### src/rtl/ram_arb_pkg.sv
`default_nettype none
// ============================================================================
// Module   : ram_arb_pkg
// Purpose  : Shared owner encoding, default widths and helpers for ram_arbiter
// Revision : 1.0 - initial release
// ============================================================================
package ram_arb_pkg;

    localparam int DEF_WORD_WIDTH = 16;
    localparam int DEF_ADDR_WIDTH = 9;

    typedef enum logic [1:0] {
        OWN_NONE = 2'd0,
        OWN_A    = 2'd1,
        OWN_B    = 2'd2
    } owner_t;

    // Smallest r such that 2**r >= value (minimum 1 so counters never collapse)
    function automatic int ceil_log2(input int value);
        int r;
        r = 1;
        for (int i = 1; i < 31; i++) begin
            if ((1 << i) < value) begin
                r = i + 1;
            end
        end
        return r;
    endfunction

endpackage
`default_nettype wire

### src/rtl/ram_arbiter.sv
`default_nettype none
// ============================================================================
// Module   : ram_arbiter
// Purpose  : Two-port valid/ready arbiter in front of one single-port ram,
//            round-robin with capped locked bursts; read data routed back by
//            a one-cycle rvalid pulse.
// Options  : RAM_ARB_FIXED_PRIO_EN - port A always wins contention
// Revision : 1.0 - initial release
// ============================================================================
module ram_arbiter
    import ram_arb_pkg::*;
#(
    parameter int WORD_WIDTH = DEF_WORD_WIDTH,
    parameter int ADDR_WIDTH = DEF_ADDR_WIDTH,
    parameter int MAX_BURST  = 8
) (
    input  logic                  clk_i,
    input  logic                  rst_i,

    input  logic                  a_valid_i,
    output logic                  a_ready_o,
    input  logic                  a_we_i,
    input  logic                  a_lock_i,
    input  logic [ADDR_WIDTH-1:0] a_addr_i,
    input  logic [WORD_WIDTH-1:0] a_mask_i,
    input  logic [WORD_WIDTH-1:0] a_wdata_i,
    output logic [WORD_WIDTH-1:0] a_rdata_o,
    output logic                  a_rvalid_o,

    input  logic                  b_valid_i,
    output logic                  b_ready_o,
    input  logic                  b_we_i,
    input  logic                  b_lock_i,
    input  logic [ADDR_WIDTH-1:0] b_addr_i,
    input  logic [WORD_WIDTH-1:0] b_mask_i,
    input  logic [WORD_WIDTH-1:0] b_wdata_i,
    output logic [WORD_WIDTH-1:0] b_rdata_o,
    output logic                  b_rvalid_o,

    output logic                  ram_clke_o,
    output logic                  ram_we_o,
    output logic [ADDR_WIDTH-1:0] ram_addr_o,
    output logic [WORD_WIDTH-1:0] ram_mask_o,
    output logic [WORD_WIDTH-1:0] ram_wdata_o,
    input  logic [WORD_WIDTH-1:0] ram_rdata_i
);

    localparam int                CNT_W = ceil_log2(MAX_BURST + 1);
    localparam logic [CNT_W-1:0]  C_MAX = CNT_W'(MAX_BURST);
    localparam logic [CNT_W-1:0]  C_ONE = CNT_W'(1);

    owner_t           r_owner;
    owner_t           w_owner_nxt;
    logic [CNT_W-1:0] r_cnt;
    logic [CNT_W-1:0] w_cnt_nxt;
    logic [CNT_W-1:0] w_cnt_sat;
    logic             r_a_rvalid;
    logic             r_b_rvalid;

    logic             w_gnt_a;
    logic             w_gnt_b;
    logic             w_cap_a;
    logic             w_cap_b;
    logic             w_tie_a;

    // ------------------------------------------------------------------------
    // Contention tie-break
    // ------------------------------------------------------------------------
`ifdef RAM_ARB_FIXED_PRIO_EN
    assign w_tie_a = 1'b1;
`else
    logic r_rr_b;

    always_ff @(posedge clk_i) begin
        if (rst_i) begin
            r_rr_b <= 1'b0;
        end else if (w_gnt_a) begin
            r_rr_b <= 1'b1;
        end else if (w_gnt_b) begin
            r_rr_b <= 1'b0;
        end
    end

    assign w_tie_a = ~r_rr_b;
`endif

    // A capped owner yields as soon as the other side is waiting
    assign w_cap_a = (r_owner == OWN_A) && (r_cnt == C_MAX) && b_valid_i;
    assign w_cap_b = (r_owner == OWN_B) && (r_cnt == C_MAX) && a_valid_i;

    always_comb begin
        w_gnt_a = 1'b0;
        w_gnt_b = 1'b0;
        if (rst_i) begin
            w_gnt_a = 1'b0;
            w_gnt_b = 1'b0;
        end else if (w_cap_a) begin
            w_gnt_b = 1'b1;
        end else if (w_cap_b) begin
            w_gnt_a = 1'b1;
        end else if (r_owner == OWN_A) begin
            w_gnt_a = a_valid_i;
        end else if (r_owner == OWN_B) begin
            w_gnt_b = b_valid_i;
        end else if (a_valid_i && b_valid_i) begin
            w_gnt_a = w_tie_a;
            w_gnt_b = ~w_tie_a;
        end else begin
            w_gnt_a = a_valid_i;
            w_gnt_b = b_valid_i;
        end
    end

    // ------------------------------------------------------------------------
    // Lock ownership state machine
    // ------------------------------------------------------------------------
    assign w_cnt_sat = (r_cnt == C_MAX) ? C_MAX : (r_cnt + C_ONE);

    always_ff @(posedge clk_i) begin
        if (rst_i) begin
            r_owner <= OWN_NONE;
            r_cnt   <= '0;
        end else begin
            r_owner <= w_owner_nxt;
            r_cnt   <= w_cnt_nxt;
        end
    end

    always_comb begin
        w_owner_nxt = r_owner;
        w_cnt_nxt   = r_cnt;
        if (w_gnt_a) begin
            if (a_lock_i) begin
                w_owner_nxt = OWN_A;
                w_cnt_nxt   = (r_owner == OWN_A) ? w_cnt_sat : C_ONE;
            end else begin
                w_owner_nxt = OWN_NONE;
                w_cnt_nxt   = '0;
            end
        end else if (w_gnt_b) begin
            if (b_lock_i) begin
                w_owner_nxt = OWN_B;
                w_cnt_nxt   = (r_owner == OWN_B) ? w_cnt_sat : C_ONE;
            end else begin
                w_owner_nxt = OWN_NONE;
                w_cnt_nxt   = '0;
            end
        end
    end

    // ------------------------------------------------------------------------
    // Request mux towards the ram
    // ------------------------------------------------------------------------
    assign a_ready_o   = w_gnt_a;
    assign b_ready_o   = w_gnt_b;
    assign ram_clke_o  = w_gnt_a | w_gnt_b;
    assign ram_we_o    = w_gnt_b ? b_we_i : (w_gnt_a & a_we_i);
    assign ram_addr_o  = w_gnt_b ? b_addr_i  : a_addr_i;
    assign ram_mask_o  = w_gnt_b ? b_mask_i  : a_mask_i;
    assign ram_wdata_o = w_gnt_b ? b_wdata_i : a_wdata_i;

    // ------------------------------------------------------------------------
    // Read response steering
    // ------------------------------------------------------------------------
    always_ff @(posedge clk_i) begin
        if (rst_i) begin
            r_a_rvalid <= 1'b0;
            r_b_rvalid <= 1'b0;
        end else begin
            r_a_rvalid <= w_gnt_a & ~a_we_i;
            r_b_rvalid <= w_gnt_b & ~b_we_i;
        end
    end

    // Gated by reset so a response in flight is dropped in the reset cycle itself
    assign a_rvalid_o = r_a_rvalid & ~rst_i;
    assign b_rvalid_o = r_b_rvalid & ~rst_i;
    assign a_rdata_o  = ram_rdata_i;
    assign b_rdata_o  = ram_rdata_i;

endmodule
`default_nettype wire

### config.mk
export PLATFORM = asap7
export DESIGN_NAME = ram_arbiter
export DESIGN_NICKNAME = d
export VERILOG_FILES = /design/src/rtl/ram_arb_pkg.sv /design/src/rtl/ram_arbiter.sv
export SDC_FILE = /design/constraint.sdc
export NUM_CORES = 1
export LEC_CHECK = 0
export BUFFER_PORTS_ARGS = -buffer_cell BUFx2_ASAP7_75t_R
export CAP_MARGIN = 20
export CORE_MARGIN = 1
export CORE_UTILIZATION = 25
export CORNER = BC
export DETAILED_ROUTE_END_ITERATION = 12
export PLACE_DENSITY_LB_ADDON = 0.08
export SYNTH_ARGS = -nofsm -noshare
export SYNTH_HDL_FRONTEND = slang
export SYNTH_SLANG_ARGS = --single-unit
### constraint.sdc
# times in ps, capacitances in fF
create_clock -name clk_i -period 630 [get_ports clk_i]
set_input_delay 63 -clock clk_i [delete_from_list [all_inputs] [get_ports clk_i]]
set_output_delay 63 -clock clk_i [all_outputs]
set_load 2 [all_outputs]
# ---- Yosys cells after proc, flatten, opt, wreduce, memory -nomap -nowiden
# Cells that the tools add are included.
dict set report totals {
  ram_bits 0
  mem_count 0
  register_bits 9
  output_inout_bits 79
  wordCells 54
  inputBits 106
  mem_bits_ro 0
  latch_bits 0
}
dict set report op_classes {
  n_lt_le_gt_ge 0
  n_mux 29
  n_shift 0
  addsub 1
  n_reduce_logical 6
  bitwise 10
  multipliers 0
  div 0
  n_eq_ne 3
}
# operator count
set op_table {}
lappend op_table {{2-to-1 mux 16 bit} 2}
lappend op_table {{2-to-1 mux 4 bit} 7}
lappend op_table {{2-to-1 mux 1 bit} 16}
lappend op_table {{2-to-1 mux 9 bit} 1}
lappend op_table {{2-to-1 mux 2 bit} 3}
lappend op_table {{AND 1 bit} 5}
lappend op_table {{logical AND 1 bit} 5}
lappend op_table {{adder 4 x 1 -> 4 bit (second input constant)} 1}
lappend op_table {{== test 4 bit (second input constant)} 1}
lappend op_table {{NOT 1 bit} 4}
lappend op_table {{== test 2 x 1 -> 1 bit (second input constant)} 1}
lappend op_table {{== test 2 bit (second input constant)} 1}
lappend op_table {{nonzero test 2 bit} 1}
lappend op_table {{OR 1 bit} 1}

# ---- Depth between registers and ports, before layout
# Gate-level depths: netlist (run 1).
dict set report logic_depth {
  depth_word 9
  ltp_mapped 9
}

# ---- Least setup slack after synthesis (run 1)
# Ideal clock, no wire load.
dict set report synth_timing {
  kind {in2out}
  from {input a_valid_i}
  to {output ram_addr_o[0]}
  cell_stages 7
  n_path_buf 2
  path_slack_ps 368.0
  t_arrival_ps 199.0
  path_cell_list {AND2x2 -> OR2x2 -> AO32x1 -> AO21x2 -> BUFx2 -> BUFx3 -> AO21x1}
}
dict set report synth_via {
  elab_chain_cells 8
  word_cells_on_any_way 9
  cone_classes {mux (7); reduce/logical (2)}
}
# item line
set synth_lines {}
lappend synth_lines {{start: declaration} ram_arbiter.sv:20} ;# input logic a_valid_i,
lappend synth_lines {{logical AND 1 bit} ram_arbiter.sv:105} ;# end else if (a_valid_i && b_valid_i) begin
lappend synth_lines {{2-to-1 mux 1 bit} ram_arbiter.sv:105}
lappend synth_lines {{2-to-1 mux 1 bit} ram_arbiter.sv:103} ;# end else if (r_owner == OWN_B) begin
lappend synth_lines {{2-to-1 mux 1 bit} ram_arbiter.sv:101} ;# end else if (r_owner == OWN_A) begin
lappend synth_lines {{2-to-1 mux 1 bit (*)} ram_arbiter.sv:99} ;# end else if (w_cap_b) begin
lappend synth_lines {{2-to-1 mux 1 bit (*)} ram_arbiter.sv:97} ;# end else if (w_cap_a) begin
lappend synth_lines {{2-to-1 mux 1 bit (*)} ram_arbiter.sv:94} ;# if (rst_i) begin
lappend synth_lines {{2-to-1 mux 9 bit (*)} ram_arbiter.sv:158} ;# assign ram_addr_o = w_gnt_b ? b_addr_i : a_addr_i;
lappend synth_lines {{end: declaration} ram_arbiter.sv:42} ;# output logic [ADDR_WIDTH-1:0] ram_addr_o,
# Mark *: on every way between the ends. The rest lies on a longest branch, timed or not.

# ---- Worst setup path in the final report (run 1)
dict set report layout_timing {
  from {register r_cnt[0]}
  to {output ram_wdata_o[8]}
}
dict set report layout_via {
  elab_chain_cells 7
  word_cells_on_any_way 9
  cone_classes {eq/ne (1); mux (4); reduce/logical (4)}
}
# item line
set layout_lines {}
lappend layout_lines {{start: declaration} ram_arbiter.sv:54} ;# logic [CNT_W-1:0] r_cnt;
lappend layout_lines {{start signal: assignment} ram_arbiter.sv:125} ;# r_cnt <= w_cnt_nxt;
lappend layout_lines {{== test 4 bit (*)} {ram_arbiter.sv:88, ram_arbiter.sv:89}}
lappend layout_lines {{logical AND 1 bit (2 in a row)} ram_arbiter.sv:89} ;# assign w_cap_b = (r_owner == OWN_B) && (r_cnt == C_MAX) && a_valid_i;
lappend layout_lines {{2-to-1 mux 1 bit} ram_arbiter.sv:99}
lappend layout_lines {{2-to-1 mux 1 bit (*)} ram_arbiter.sv:97}
lappend layout_lines {{2-to-1 mux 1 bit (*)} ram_arbiter.sv:94}
lappend layout_lines {{2-to-1 mux 16 bit (*)} ram_arbiter.sv:160} ;# assign ram_wdata_o = w_gnt_b ? b_wdata_i : a_wdata_i;
lappend layout_lines {{end: declaration} ram_arbiter.sv:44} ;# output logic [WORD_WIDTH-1:0] ram_wdata_o,
# Marked as above.

==> results of run 1 <==
==> routing by layer <==
layer / wire length (um) / global-route usage (%)
M2: 227 / 13.4
M3: 223 / 10.6
M4: 114 / 3.61
M5: 76 / 4.20
M6: 0 / 0.0574
M7: 0 / 0
==> path summary, 6_finish.rpt <==
path                           startpoint                     to  slack, ps  cells past startpoint
setup / recovery    r_cnt[0]$_SDFFE_PP0P_         ram_wdata_o[8]        233                      7
hold / removal                     b_we_i  r_b_rvalid$_SDFF_PP0_         41                      2
setup reg to reg  r_owner[1]$_SDFFE_PP0P_  r_cnt[2]$_SDFFE_PP0P_        304                      9
hold reg to reg     r_cnt[3]$_SDFFE_PP0P_  r_cnt[3]$_SDFFE_PP0P_         52                      2
==> cells in the final DEF (no fill, tap or decap) <==
| cell | synthesis | final |
|---|---|---|
| AND5x1 | 1 | 1 |
| AND4x1 | 1 | 1 |
| AND4x2 | 2 | 2 |
| INVx4 | 1 | 1 |
| NOR2x1 | 6 | 6 |
| INVx1 | 7 | 7 |
| NAND2x1 | 3 | 3 |
| AO21x2 | 3 | 3 |
| INVx2 | 3 | 3 |
| OAI21x1 | 2 | 2 |
| AND2x4 | 2 | 2 |
| BUFx2 | 34 | 140 |
| AO32x1 | 7 | 7 |
| DFFHQNx1 | 9 | 9 |
| OA211x2 | 3 | 3 |
| OR4x1 | 1 | 1 |
| XNOR2x2 | 1 | 1 |
| AOI211x1 | 1 | 1 |
| OA21x2 | 2 | 2 |
| AND3x1 | 2 | 2 |
| OR3x1 | 3 | 3 |
| NOR2x2 | 1 | 1 |
| OR2x2 | 2 | 2 |
| OR2x4 | 1 | 1 |
| AO21x1 | 44 | 44 |
| AND2x2 | 45 | 45 |
| INVx3 | 2 | 2 |
==> registers in the layout, summed over array words and instances (netlist names) <==
name,flops
r_a_rvalid,1
r_b_rvalid,1
r_cnt,4
r_owner,2
r_rr_b,1
==> cell families after synthesis <==
kind of cell	after synthesis
AOI/OAI and AO/OA	62
DFF	9
buffers and inverters	54
xor gates and xnor gates	1
and+or+nand+nor	70
==> power by group <==
part	internal, mW	switching (mW)
registers	0.0230	0.00129
logic	0.0331	0.0251
clock network	0.00840	0.00822
==> final cells by class <==
cell class	count	area [um2]	share of cell area, %
Clock buffer	4	0.292	1.05
Inverter	13	0.714	2.56
Multi-Input combinational cell	133	12.5	45.0
Sequential cell	9	2.62	9.41
Tap cell	62	1.81	6.48
Timing Repair Buffer	136	9.91	35.5
==> flow_summary.ini, run 1 <==
[status]
status = complete, no violations

[sta]
period_minus_slack_ps = 397
rsz0062_at_grt = no
report.final.hold_viol_count = 0
post-route-period-util_pct = 63.0
number_of_setup_violations_in_the_final_report = 0
timing.setup.tns_ps = 0
tightestPinTransition_ps = 135
fin_hold_ws_ps = 41.0
finalMaxSlewViolations = 0
setup_ws_ps = 233
fin_skew_ps = 1.73
fmaxAchievable_mhz = 2520
max-slew-margin-rel_pct = 57.9

[synth]
synth.most_common_cell = AND2x2
netlist-cell-type-count = 28
synth_comb_area_leader = simple AND/OR/NAND/NOR gates
synth.ff_latch_count = 9
synth_compound_gate_area_share_pct = 31.3
yosys_warnings = 1
synth-adder-area-share_pct = 0
synth.cell_area_um2 = 19.0
ys_seq_area_share_pct = 13.8
area_share_of_xor_xnor_cells_in_the_synthesized_design_pct = 0.846
synth_area_per_cell_um2 = 0.0968
yosysTopAreaCellShare_pct = 20.8
yosys-top-cells-count = 45 x AND2x2, 44 x AO21x1, 34 x BUFx2, 9 x DFFHQNx1
synthArstFlopShare_pct = 0
yosysTopAreaCell = AND2x2
ys.flop_type = DFFHQNx1
simple_logic_cell_fraction_of_the_synthesized_area_pct = 34.0
syn_inst = 196
netlist_top_cells_area = AND2x2 21%, AO21x1 20%, DFFHQNx1 14%, BUFx2 13%, AO32x1 4.3%
mappedNetlistNets = 302

[setup_path]
critical_path_data_required_time_ps = 567
worst_setup_path_class = reg -> out
cp_data_arrival_time_ps = 334
cp_max_fo = 48
setup.worst_path.end_class = output pin
crit_path_max_incr_delay_ps = 64
critical_path.slowest_cell = AO21x2
setup.worst_path.start_class = flop
worst_path_dominant_cell_family = compound AO/OA/AOI/OAI gates
path_cells = AND4x2 -> AO32x1 -> AO21x2 -> INVx4 -> AND2x2 -> AO21x1 -> BUFx2
buf_inv_on_cp = 2

[cts]
post_cts.repair.setup_buffers = 0
cts.clk_slew.worst_paths_ps = 14
cts_resized = 0
clock_tree_from_tritoncts = done
cts_buf_count = 3
clk_latency_ps = 29
cts_hold_repair.buffers = 0
cts.sink_count = 9
ctsLongestPathBuffers = 2
cts_max_level = 1
root_buffer = BUFx2

[routing]
drc = 0
detail-route-antenna-nets = 0
wl_per_cell_um = 1.80
drt_pass1_iterations = 2
via_count = 2050
route.detailed.vias_per_inst = 5.74
iter_0_drt_violations = 11
routed_wl_um = 642

[placed_design]
buffer_ports.inserted = 136
detailedPlacementHpwl_um = 546
post_dp_cell_area_um2 = 27.6
dpl_worst_slack_ps = 257
gp_congestion = 0.542
placedCellCount = 353

[final_layout]
antenna-diode-count = 0
num-nets-final = 402
final_core_util_pct = 38.6
layoutNonFillerInstCount = 357
syn_to_final_growth_pct = 47.0
layout.cell_area.non_filler_um2 = 27.9
fillerInstances = 414
drive_above_1_share_pct = 70.5

[global_route]
globalRouteOverflowTotal = 0
global_route_wire_length_before_repair_um = 949
grt_usage_pct = 6.40
vias_in_the_first_global_route = 2003
grt_max_degree = 49

[power_and_ir_drop]
irDropWorstVdd_mv = 0.585
fin_total_pwr_mw = 0.0992
power.static_leakage_nw = 17.4
p_per_area_nw_per_um2 = 3550

[floorplanning]
effective_utilization_at_floorplan_pct = 26.2
floorplan.die.width_um = 10.7
floorplan.core_area_um2 = 72.3
floorplan_row_count = 31
die_h_um = 10.7
die_area_um2 = 115
boundaryPins = 185

[job]
maxCapViolations = 0

[min_path]
min-delay-path-class = in -> reg
Power figures use the tool's default switching activity.
==> inputs of run 2 (changes only) <==
- ABC_AREA: default -> 1
- clock period: 630 -> 420 ps (I/O delays scaled with it)
==> flow_summary.ini, run 2 <==
[floorplanning]
die_area_um2 = 132
effective_utilization_at_floorplan_pct = 26.0
floorplan.die.width_um = 11.5
floorplan_row_count = 34
die_h_um = 11.5
boundaryPins = 185
floorplan.core_area_um2 = 86.8

[sta]
post-route-period-util_pct = 81.7
timing.setup.tns_ps = 0
finalMaxSlewViolations = 0
tightestPinTransition_ps = 189
fin_skew_ps = 1.97
fmaxAchievable_mhz = 2920
rsz0062_at_grt = no
max-slew-margin-rel_pct = 41.0
period_minus_slack_ps = 343
number_of_setup_violations_in_the_final_report = 0
report.final.hold_viol_count = 0

[synth]
synth_comb_area_leader = simple AND/OR/NAND/NOR gates
synth.ff_latch_count = 9
netlist-cell-type-count = 21
yosys-top-cells-count = 44 x AND2x2, 41 x AO21x1, 40 x BUFx2, 22 x NOR2x1, 19 x NAND2x1
synth.cell_area_um2 = 22.5
synth-adder-area-share_pct = 0
mappedNetlistNets = 333
yosysTopAreaCell = AND2x2
netlist_top_cells_area = AND2x2 17%, AO21x1 16%, BUFx2 13%, DFFHQNx1 12%, NOR2x1 8.5%
yosysTopAreaCellShare_pct = 17.1
ys.flop_type = DFFHQNx1
syn_inst = 227
yosys_warnings = 1
synth_area_per_cell_um2 = 0.0992
simple_logic_cell_fraction_of_the_synthesized_area_pct = 40.1
ys_seq_area_share_pct = 11.7
synth_compound_gate_area_share_pct = 30.4
area_share_of_xor_xnor_cells_in_the_synthesized_design_pct = 0.712
synth.most_common_cell = AND2x2
synthArstFlopShare_pct = 0

[final_layout]
mostFrequentLayoutCell = BUFx2
regMostFlops = r_cnt
drive_above_1_share_pct = 60.9
syn_to_final_growth_pct = 40.3
antenna-diode-count = 0
layoutNonFillerInstCount = 393
largest_register_ffs = 4
multiInputGateArea_um2 = 16.1
layout_common_cells = 139 x BUFx2, 44 x AND2x2, 41 x AO21x1
seq_area_um2 = 2.62
layout.cell_area.non_filler_um2 = 31.6
fillerInstances = 470
num-nets-final = 432
biggestRegsByFlops = r_cnt (4), r_owner (2)

[setup_path]
setup.worst_path.end_class = output pin
cp_max_fo = 42
r2r_start = r_owner[1]$_SDFFE_PP0P_
slack_of_the_worst_reg_to_reg_path_ps = 138
critical_path.reg2reg.endpoint = r_cnt[0]$_SDFFE_PP0P_
critical_path_data_required_time_ps = 378
worst_setup_path_class = reg -> out
cp_data_arrival_time_ps = 301
setup.worst_path.start_class = flop
reg2regPathDepth = 9

[power_and_ir_drop]
power.static_leakage_nw = 19.4
p_per_area_nw_per_um2 = 5500
irDropWorstVdd_mv = 1.44

[global_route]
vias_in_the_first_global_route = 2149
grt_usage_pct = 6.24
grt_max_degree = 47
global_route_wire_length_before_repair_mm = 1.05
globalRouteOverflowTotal = 0

[placed_design]
gp_congestion = 0.536
buffer_ports.inserted = 136
detailedPlacementHpwl_um = 574
post_dp_cell_area_um2 = 31.2
placedCellCount = 389

[job]
maxCapViolations = 0

[cts]
cts_hold_repair.buffers = 0
clock_tree_from_tritoncts = done
cts_max_level = 1
cts_buf_count = 3
clk_latency_ps = 30
ctsLongestPathBuffers = 2
cts.clk_slew.worst_paths_ps = 16
cts_resized = 0
post_cts.repair.setup_buffers = 0
cts.sink_count = 9
root_buffer = BUFx2

[routing]
drc = 0
routed_wl_um = 677
via_count = 2191
detail-route-antenna-nets = 0
drt_pass1_iterations = 2
wl_per_cell_um = 1.72
iter_0_drt_violations = 28
route.detailed.vias_per_inst = 5.58

[status]
status = complete, no violations

[min_path]
hold_depth = 2
hold_start = a_we_i
min-delay-path-class = in -> reg
worstHoldEndpoint = r_a_rvalid$_SDFF_PP0_
run 2: how the worst max path moves through the flow:
| stage | cells after the start | from | end | slack, ps |
|---|---|---|---|---|
| 6_report | 9 | r_owner[0]$_SDFFE_PP0P_ | ram_wdata_o[8] | 77 |
| 5_1_grt | 9 | r_owner[0]$_SDFFE_PP0P_ | ram_wdata_o[12] | 59 |
| 4_1_cts | 9 | r_owner[0]$_SDFFE_PP0P_ | ram_addr_o[4] | 76 |
| 3_5_place_dp | 9 | r_owner[0]$_SDFFE_PP0P_ | ram_mask_o[12] | 111 |
| 3_3_place_gp | 9 | r_owner[0]$_SDFFE_PP0P_ | ram_addr_o[4] | 112 |
| 2_1_floorplan | 8 | r_owner[0]$_SDFFE_PP0P_ | ram_addr_o[0] | 179 |
run 2: kinds of logic after synthesis:
kind of cell           Yosys count
XOR/XNOR                         1
AO/OA/AOI/OAI                   67
flip-flops                       9
buffers and inverters           53
AND/OR/NAND/NOR                 97
run 2: layout make-up:
type                    instances  share of cell area (%)
clock buffers                   4                    1.43
inverters                      11                    1.85
multi-input cells             165                    50.8
flip-flops and latches          9                    8.30
well taps                      68                    6.27
repair buffers                136                    31.4
run 2: stage by stage:
| stage | hold WS (ps) | worst slack (ps) | util, % | total power [mW] |
|---|---|---|---|---|
| floorplan | 38.4 | 179 | - | 0.108 |
| global placement | 52.3 | 112 | 35.9 | 0.137 |
| detailed placement | 52.5 | 111 | 35.9 | 0.137 |
| CTS | 18.0 | 76.4 | 36.4 | 0.175 |
| global route | 17.7 | 59.2 | 36.4 | 0.180 |
| finish | 18.3 | 77.0 | 36.4 | 0.174 |
run 2: critical path: stages, from the launching register on:
cell      delay (ps)
DFFHQNx1          59
INVx6             15
NOR2x2            18
NAND2x2           14
NOR2x2            13
NOR2x1            10
OAI21x1           62
AND2x2            40
AO21x1            16
BUFx2             16
run 2: routing by layer:
layer	vias to the layer above	global-route usage, %	wire, um
M4	140	3.70	82
M6	0	0.0473	0
M1	898	-	-
M5	3	5.41	114
M3	185	11.0	260
M7	-	0	0
M2	965	11.1	219
run 2: power by group:
part           leakage (nW)  switching (mW)  internal [mW]  total (mW)
logic                  17.6          0.0438         0.0529      0.0967
registers              1.47         0.00291         0.0349      0.0378
clock network         0.359          0.0137         0.0255      0.0392
